--- config.mk ---
export PLATFORM = ihp-sg13g2
export DESIGN_NAME = snn_step_controller
export DESIGN_NICKNAME = d
export VERILOG_FILES = /design/src/rtl/snn_step_controller.sv
export SDC_FILE = /design/constraint.sdc
export NUM_CORES = 1
export LEC_CHECK = 0
export ABC_CLOCK_PERIOD_IN_PS = 1420
export BUFFER_PORTS_ARGS = -buffer_cell sg13g2_buf_4
export CAP_MARGIN = 30
export CELL_PAD_IN_SITES_DETAIL_PLACEMENT = 0
export CELL_PAD_IN_SITES_GLOBAL_PLACEMENT = 1
export CORE_UTILIZATION = 45
export CTS_BUF_LIST = sg13g2_buf_4 sg13g2_buf_8
export CTS_CLUSTER_SIZE = 4
export DETAILED_ROUTE_END_ITERATION = 8
export GPL_TIMING_DRIVEN = 0
export PLACE_DENSITY_LB_ADDON = 0.1
export SYNTH_ARGS = -nofsm -noshare
export SYNTH_HDL_FRONTEND = slang
export SYNTH_SLANG_ARGS = --single-unit
--- constraint.sdc ---
create_clock -name clk -period 1.42 [get_ports clk]
set_input_delay 0.284 -clock clk [delete_from_list [all_inputs] [get_ports clk]]
set_output_delay 0.284 -clock clk [all_outputs]
set_load 0.05 [all_outputs]
--- src/rtl/snn_step_controller.sv ---
// Time-step sequencer for the neuron core: collects input spikes, issues one
// synapse-row update per spike, then sweeps every neuron through leak/fire.
module snn_step_controller #(
    parameter int NR_DEPTH   = 16,
    parameter int SR_DEPTH   = 16384,
    parameter int TIME_W     = 16,
    parameter int MAX_SPIKES = 64,
    parameter int NUM_AXONS  = SR_DEPTH / NR_DEPTH,
    parameter int AXON_W     = $clog2(NUM_AXONS),
    parameter int NEURON_W   = $clog2(NR_DEPTH)
) (
    input  logic                clk,
    input  logic                reset,
    input  logic                start,
    input  logic                free_run,
    input  logic [TIME_W-1:0]   num_steps,
    input  logic                host_pause,
    input  logic                spk_valid,
    input  logic [AXON_W-1:0]   spk_axon,
    input  logic                spk_last,
    output logic                spk_ready,
    output logic                upd_valid,
    output logic [AXON_W-1:0]   upd_axon,
    input  logic                upd_ready,
    output logic                fire_valid,
    output logic [NEURON_W-1:0] fire_neuron,
    input  logic                fire_ready,
    output logic                freeze,
    output logic [AXON_W-1:0]   spike_index,
    output logic [TIME_W-1:0]   time_index,
    output logic                step_done,
    output logic                run_done,
    output logic                overflow
);

    localparam int CNT_W = $clog2(MAX_SPIKES + 1);

    typedef enum logic [2:0] {IDLE, COLLECT, ISSUE, SWEEP, STEP_END, PAUSE} state_t;

    state_t             state;
    logic [TIME_W-1:0]  steps_left;
    logic [CNT_W-1:0]   spike_count;
    logic               last_seen;

    // Every output is a register updated alongside the state transition that
    // enters the state it belongs to, so outputs never glitch mid-cycle.
    always_ff @(posedge clk) begin
        if (!reset) begin
            state       <= IDLE;
            steps_left  <= '0;
            spike_count <= '0;
            last_seen   <= 1'b0;
            spk_ready   <= 1'b0;
            upd_valid   <= 1'b0;
            upd_axon    <= '0;
            fire_valid  <= 1'b0;
            fire_neuron <= '0;
            freeze      <= 1'b0;
            spike_index <= '0;
            time_index  <= '0;
            step_done   <= 1'b0;
            run_done    <= 1'b0;
            overflow    <= 1'b0;
        end else begin
            step_done <= 1'b0;
            run_done  <= 1'b0;
            case (state)
                IDLE: begin
                    if (start) begin
                        overflow    <= 1'b0;
                        steps_left  <= (free_run && num_steps != '0) ? num_steps : TIME_W'(1);
                        spike_count <= '0;
                        last_seen   <= 1'b0;
                        freeze      <= 1'b1;
                        spk_ready   <= 1'b1;
                        state       <= COLLECT;
                    end
                end
                COLLECT: begin
                    if (spk_valid) begin
                        // Past the per-step budget the spike is swallowed, but a
                        // final spike must still close the step.
                        if (spike_count == CNT_W'(MAX_SPIKES)) begin
                            overflow <= 1'b1;
                            if (spk_last) begin
                                spk_ready   <= 1'b0;
                                fire_valid  <= 1'b1;
                                fire_neuron <= '0;
                                state       <= SWEEP;
                            end
                        end else begin
                            spike_count <= spike_count + 1'b1;
                            upd_axon    <= spk_axon;
                            spike_index <= spk_axon;
                            last_seen   <= spk_last;
                            upd_valid   <= 1'b1;
                            spk_ready   <= 1'b0;
                            state       <= ISSUE;
                        end
                    end
                end
                ISSUE: begin
                    if (upd_ready) begin
                        upd_valid <= 1'b0;
                        if (last_seen) begin
                            fire_valid  <= 1'b1;
                            fire_neuron <= '0;
                            state       <= SWEEP;
                        end else begin
                            spk_ready <= 1'b1;
                            state     <= COLLECT;
                        end
                    end
                end
                SWEEP: begin
                    if (fire_ready) begin
                        if (fire_neuron == NEURON_W'(NR_DEPTH - 1)) begin
                            fire_valid  <= 1'b0;
                            fire_neuron <= '0;
                            step_done   <= 1'b1;
                            run_done    <= (steps_left == TIME_W'(1));
                            time_index  <= time_index + 1'b1;
                            steps_left  <= steps_left - 1'b1;
                            spike_count <= '0;
                            last_seen   <= 1'b0;
                            state       <= STEP_END;
                        end else begin
                            fire_neuron <= fire_neuron + 1'b1;
                        end
                    end
                end
                STEP_END: begin
                    if (steps_left == '0) begin
                        freeze <= 1'b0;
                        state  <= IDLE;
                    end else if (host_pause) begin
                        freeze <= 1'b0;
                        state  <= PAUSE;
                    end else begin
                        spk_ready <= 1'b1;
                        state     <= COLLECT;
                    end
                end
                PAUSE: begin
                    if (!host_pause) begin
                        freeze    <= 1'b1;
                        spk_ready <= 1'b1;
                        state     <= COLLECT;
                    end
                end
                default: state <= IDLE;
            endcase
        end
    end

endmodule

==> impl_metrics.csv, run 1 <==
group,metric,value,unit
synthesis,avgSynthCellArea,14.7,µm²
timing,hold_slack,0.117,ns
die,ios,82,
finish,stdcell_count,689,
clocking,clock_path_buffers,2,
setup_path,crit_chain,"buf_8 > nand3b_1 > buf_4 > buf_16 > nor4_2 > buf_2 > buf_8 > nand4_1 > xor2_1 > nor2_1",
setup_path,critical-path-top-delay-family,"buffers and inverters",
synthesis,syn_area,6970,µm²
setup_path,r2r-end,"time_index[11]",
detailed_routing,drc,0,
detailed_routing,via_count,3980,
timing,finalHoldViolCount,0,
synthesis,yosysTopAreaCellShare,45.0,%
synthesis,synth-seq-cells,64,
timing,fin_crit_sh,98.3,%
clocking,htreeDepth,4,
setup_path,cp-end-kind,"flip-flop",
grt,groute.usage.overall,8.79,%
setup_path,crit_path_frequent_cell,"buf_8",
finish,fill_cells,807,
clocking,path_clk_slew,0.03,ns
die,die_area,25400,µm²
setup_path,cp_max_fo,7,
setup_path,slowest_stage,"dfrbpq_1",
setup_path,crit_cells,10,
placed_design,place_ws,-0.336,ns
die,core,15000,µm²
die,fp.dieH,159,µm
power,clockPowerShare,21.7,%
synthesis,muxShareOfSynthArea,0,%
clocking,insertion_delay,0.34,ns
detailed_routing,drt_first_pass_iters,4,
grt,grt_max_degree,17,
synthesis,synth-xor-area-share,2.71,%
setup_path,crit_arrival,1.61,ns
placed_design,io_buffer_count,81,
setup_path,cp.buffers_inverters,5,
job,maxCapViolCount,0,
synthesis,synth.most_common_cell,"dfrbpq_1",
finish,layout-drive-gt1-share,22.4,%
placed_design,globalplace.congestion,0.507,
setup_path,critical_path.max_stage_delay,0.19,ns
grt,grt_overflow,0,
synthesis,synth_area_leaders,"dfrbpq_1 (45%), o21ai_1 (6.4%), a21oi_1 (5.1%)",
placed_design,dpl_cell_area,8760,µm²
setup_path,cp.required,1.63,ns
grt,antenna_found_initial,0,
detailed_routing,ant_nets,0,
power,p_per_area,657,nW/µm²
detailed_routing,wl_per_cell,24.0,µm
detailed_routing,drt_wl_total,16500,µm
setup_path,cp-endpoint,"time_index[11]",
power,p_leak,395,nW
timing,fanout_violations,1,
setup_path,path_class,"reg2reg",
timing,clock.fmax,717,MHz
clocking,tritoncts,"done",
timing,maxSlewViolCount,0,
synthesis,synth-main-ff-cell,"dfrbpq_1",
synthesis,synth_comb_area_leader,"simple AND/OR/NAND/NOR gates",
timing,finalSetupViolCount,0,
synthesis,ys_warn_count,1,
timing,final.setup_skew,0.00321,ns
finish,diodes,0,
placed_design,dp_hpwl,12500,µm
synthesis,seq_area_frac_synth,45.0,%
synthesis,synth_top_cells_by_count,"dfrbpq_1 (64), o21ai_1 (49), nand2_1 (48)",
power,p_sw,0.00184,W
placed_design,dp_cells,640,
synthesis,yosysUniqueCellTypes,32,
setup_path,worst-r2r-cell-count,10,
finish,fin_area,9590,µm²
die,taps,0,
synthesis,yosysTopAreaCell,"dfrbpq_1",
timing,fin_ws,0.0247,ns
finish,area_growth_syn_to_layout,37.7,%
outcome,violations,"max-fanout violations",
synthesis,synth-simple-area-share,29.3,%
hold_path,min_path_cells,3,
detailed_routing,vias_per_cell,5.78,
power,p_int,0.00446,W
synthesis,synth-compound-area-share,15.8,%
power,combPwrFrac,33.3,%
die,die_width,159,µm
setup_path,r2r-start,"state[1]",
setup_path,crit_path_start,"state[1]",
clocking,clockRootBuffer,"buf_4",
die,initial_core_util,46.5,%
timing,setup_tns,0,ns
power,switching_share,29.2,%
clocking,cts_buffers,17,
setup_path,critPathLaunchType,"flip-flop",
clocking,clock_sinks,64,
timing,tightestPinTransition,0.288,ns
power,seq_power_share,44.9,%
setup_path,rrSetupSlack,0.02,ns
hold_path,hp-class,"in2reg",
die,fp-row-count,32,
detailed_routing,drtIter0Drc,210,
grt,grt_pass1_wl,25600,µm
finish,finalNetCount,726,
timing,min_period,1.40,ns
synthesis,syn_inst,474,
power,ir_worst_vdd,12500,µV
timing,grt_setup_unrepaired,"true",
outcome,status,"complete, but fails checks",
grt,grt_pass1_vias,3889,
timing,relSlewSlack,88.5,%
==> routing by layer <==
| layer | GRT usage [%] | routed length, µm | vias to the layer above |
|---|---|---|---|
| Metal5 | 0 | 19 | - |
| Metal2 | 22.8 | 8830 | 1772 |
| Metal3 | 13.4 | 6930 | 137 |
| Metal4 | 0.0888 | 750 | 4 |
| Metal1 | - | - | 2067 |
==> cells by family (layout without fill, tap and decap cells) <==
group | count (synthesis) | after routing
other | 1 | 64
buffers and inverters | 59 | 211
XOR/XNOR | 13 | 13
flip-flops | 64 | 64
AO/OA/AOI/OAI | 114 | 114
AND/OR/NAND/NOR | 223 | 223
==> layout make-up <==
class / count / area (µm²) / area share (%)
Multi-Input combinational cell: 350 / 3370 / 35.1
Buffer: 42 / 392 / 4.09
Clock buffer: 17 / 392 / 4.09
Inverter: 14 / 76.2 / 0.794
Tie cell: 64 / 464 / 4.84
Timing Repair Buffer: 138 / 1760 / 18.3
Sequential cell: 64 / 3140 / 32.8
==> power groups by stage <==
stage / clock network, W / logic (W) / registers (W)
after detailed placement: 0 / 0.00183 / 0.00284
final: 0.00137 / 0.00210 / 0.00283
after CTS: 0.00139 / 0.00189 / 0.00282
after global routing: 0.00147 / 0.00227 / 0.00285
after global placement: 0 / 0.00177 / 0.00284
after floorplan: 0 / 0.00113 / 0.00296
==> what timing repair did <==
| item | 4_1_cts | 5_1_grt |
|---|---|---|
| setup buffers | 11 | 25 |
| hold buffers | 0 | 0 |
| pin swaps | 7 | 23 |
| endpoints found under the setup margin | 44 | 42 |
| gates resized for setup | 15 | 36 |
==> registers in the layout (all words and copies together), names as in the netlist, 3 cells and up <==
name,flops
fire_neuron,4
time_index,16
spike_count,7
state,3
steps_left,16
spike_index,10
==> stage by stage <==
step                      power [W]  util (%)
after floorplan             0.00409         -
after CTS                   0.00610      61.9
after detailed placement    0.00468      58.5
after global routing        0.00659      64.0
after global placement      0.00460      57.4
final                       0.00630      64.0
==> worst min path at each step <==
| stage | slack, ns | start | end |
|---|---|---|---|
| after floorplan | 0.28 | steps_left[14] | steps_left[14] |
| after global placement | 0.29 | overflow | overflow |
| after detailed placement | 0.29 | overflow | overflow |
| after CTS | 0.11 | spk_axon[8] | spike_index[8] |
| after global routing | 0.1 | spk_axon[2] | spike_index[2] |
| final | 0.12 | spk_axon[2] | spike_index[2] |
==> placed cells by master (no fill, tap or decap), types with 6 or more instances in the layout <==
cell,count
o21ai_1,49
dfrbpq_1,59
nand2_1,48
a22oi_1,20
a21oi_1,38
and3_1,7
nand3_1,13
xor2_1,10
buf_8,21
buf_1,62
nor2b_1,8
tiehi,64
nor2_2,6
nor2_1,43
or2_1,7
buf_4,90
nor3_1,10
and2_1,27
buf_2,22
nand2b_1,7
inv_1,14
nor4_1,8
nand4_1,16
==> tightest hold or removal path, cell delays in order <==
cell     delay [ns]
buf_4          0.06
nand2_1        0.03
a21oi_1        0.05
No activity file was read; power rests on OpenSTA's default activity.
==> run 2, diff against run 1 <==
--- a/config.mk
+++ b/config.mk
@@ -8,7 +8,7 @@
 export ABC_CLOCK_PERIOD_IN_PS = 1420
 export BUFFER_PORTS_ARGS = -buffer_cell sg13g2_buf_4
 export CAP_MARGIN = 30
-export CELL_PAD_IN_SITES_DETAIL_PLACEMENT = 0
+export CELL_PAD_IN_SITES_DETAIL_PLACEMENT = 1
 export CELL_PAD_IN_SITES_GLOBAL_PLACEMENT = 1
 export CORE_UTILIZATION = 45
 export CTS_BUF_LIST = sg13g2_buf_4 sg13g2_buf_8
==> run 2 against run 1 <==
Net effect:
- the run ends with max-fanout violations, negative setup slack unresolved
- cell count grew 1.6%
- combinational power rose by 14%
- first-iteration DRC count up 86%
- critical path type unchanged
- largest power group unchanged
- highest routed layer unchanged
==> impl_metrics.csv, run 2 (same netlist as run 1, synthesis figures left out) <==
group,metric,value,unit
outcome,status,"complete, but fails checks",
outcome,violations,"max-fanout violations, negative setup slack",
timing,grt_setup_unrepaired,"true",
setup_path,crit_arrival,1.68,ns
setup_path,cp_max_fo,6,
placed_design,globalplace.congestion,0.507,
clocking,htreeDepth,4,
timing,clock.fmax,677,MHz
finish,final_common_cell,"buf_4",
die,fp.dieH,159,µm
finish,multi_input_area,3370,µm²
clocking,clock_path_buffers,2,
die,fp-row-count,32,
timing,min_period,1.48,ns
setup_path,cp-end-kind,"flip-flop",
grt,grt_pass1_wl,29600,µm
die,core,15000,µm²
clocking,insertion_delay,0.33,ns
timing,final.setup_skew,0.00920,ns
detailed_routing,wl_per_cell,30.0,µm
detailed_routing,drt-metal2-wl,11700,µm
power,ir_worst_vdd,21200,µV
power,p_leak,312,nW
detailed_routing,drt_wl_total,21000,µm
placed_design,dp_hpwl,14200,µm
finish,seqCellArea,3140,µm²
detailed_routing,via_count,4391,
power,power.total,0.00662,W
setup_path,path_class,"reg2reg",
detailed_routing,drt_first_pass_iters,5,
die,initial_core_util,46.5,%
clocking,clock_sinks,64,
timing,fanout_violations,1,
grt,grt_max_degree,17,
clocking,cts_buffers,17,
grt,grt_pass1_vias,4158,
timing,fin_crit_sh,104,%
timing,tightestPinTransition,0.328,ns
grt,antenna_found_initial,0,
setup_path,critPathLaunchType,"flip-flop",
placed_design,io_buffer_count,81,
die,ios,82,
timing,finalHoldViolCount,0,
grt,groute.usage.overall,10.2,%
power,p_per_area,679,nW/µm²
detailed_routing,wl_metal3,7800,µm
timing,relSlewSlack,86.9,%
finish,finalNetCount,737,
grt,grt_overflow,0,
finish,final_cell_mix,"buf_4 (91), buf_1 (68), tiehi (64)",
timing,fin_ws,-0.0576,ns
finish,area_growth_syn_to_layout,39.9,%
hold_path,hp-class,"in2reg",
timing,finalSetupViolCount,15,
finish,fill_cells,1047,
setup_path,cp.required,1.62,ns
detailed_routing,ant_nets,0,
die,die_area,25400,µm²
job,maxCapViolCount,0,
finish,layout-drive-gt1-share,23.0,%
clocking,path_clk_slew,0.03,ns
timing,maxSlewViolCount,0,
finish,top_regs,"steps_left: 16 flops, time_index: 16 flops, spike_index: 10 flops",
detailed_routing,route.metal4.wl,1540,µm
clocking,clockRootBuffer,"buf_4",
detailed_routing,drtIter0Drc,390,
finish,diodes,0,
die,die_width,159,µm
detailed_routing,vias_per_cell,6.27,
timing,setup_tns,-0.294,ns
die,taps,0,
detailed_routing,drc,0,
clocking,tritoncts,"done",
finish,final_core_util,65.1,%
==> run 2: cell count changes in the layout (fill, tap and decap cells not counted), sizes merged <==
| cell | before | now |
|---|---|---|
| buf | 197 | 208 |
==> run 2: worst max-delay path, stage by stage, from the launching register on <==
cell,delay (ns)
dfrbpq_1,0.19
buf_8,0.08
nand3b_1,0.12
buf_4,0.12
buf_16,0.08
nor3_2,0.18
buf_1,0.13
nor2_2,0.05
buf_2,0.13
o21ai_1,0.15
a21oi_1,0.12
==> run 2: worst paths after layout <==
path                                  start        endpoint  slack [ns]  depth (start not counted)
worst max-delay path               state[0]  steps_left[11]       -0.06                         10
worst min-delay path            spk_axon[7]  spike_index[7]        0.12                          3
worst max register to register     state[0]  steps_left[11]       -0.06                         10
worst min register to register     overflow        overflow        0.30                          2
==> run 2: power by group <==
group          switching, W  internal, W
sequential         0.000107      0.00273
combinational       0.00140     0.000996
clock              0.000537     0.000847
total               0.00205      0.00457
==> run 2: timing repair <==
action	4_1_cts	5_1_grt
cloned	0	0
setup buffers	13	32
endpoints found under the setup margin	50	45
hold buffers	0	0
pin swaps	13	31
gates resized for setup	26	37
==> run 2: area by class of cell <==
class	count	area share, %
Buffer	43	4.24
Timing Repair Buffer	148	19.3
Clock buffer	17	4.02
Tie cell	64	4.76
Multi-Input combinational cell	350	34.6
Sequential cell	64	32.2
Inverter	14	0.819
==> run 2: routing by layer <==
metal	part of all wire [%]	GRT usage [%]	up-vias
Metal5	0.081	0	-
Metal4	7.3	0.195	4
Metal3	37	13.9	237
Metal2	56	28.5	2062
Metal1	-	-	2088
==> run 2: stage by stage <==
step	setup slack [ns]	hold slack [ns]	cell area, µm²	std cells
finish	-0.0576	0.119	9750	700
floorplan	0.0155	0.280	7420	537
global route	-0.150	0.0943	9750	700
detailed placement	-0.380	0.296	8760	640
CTS	0.0109	0.111	9340	670
global placement	-0.0547	0.285	8600	618
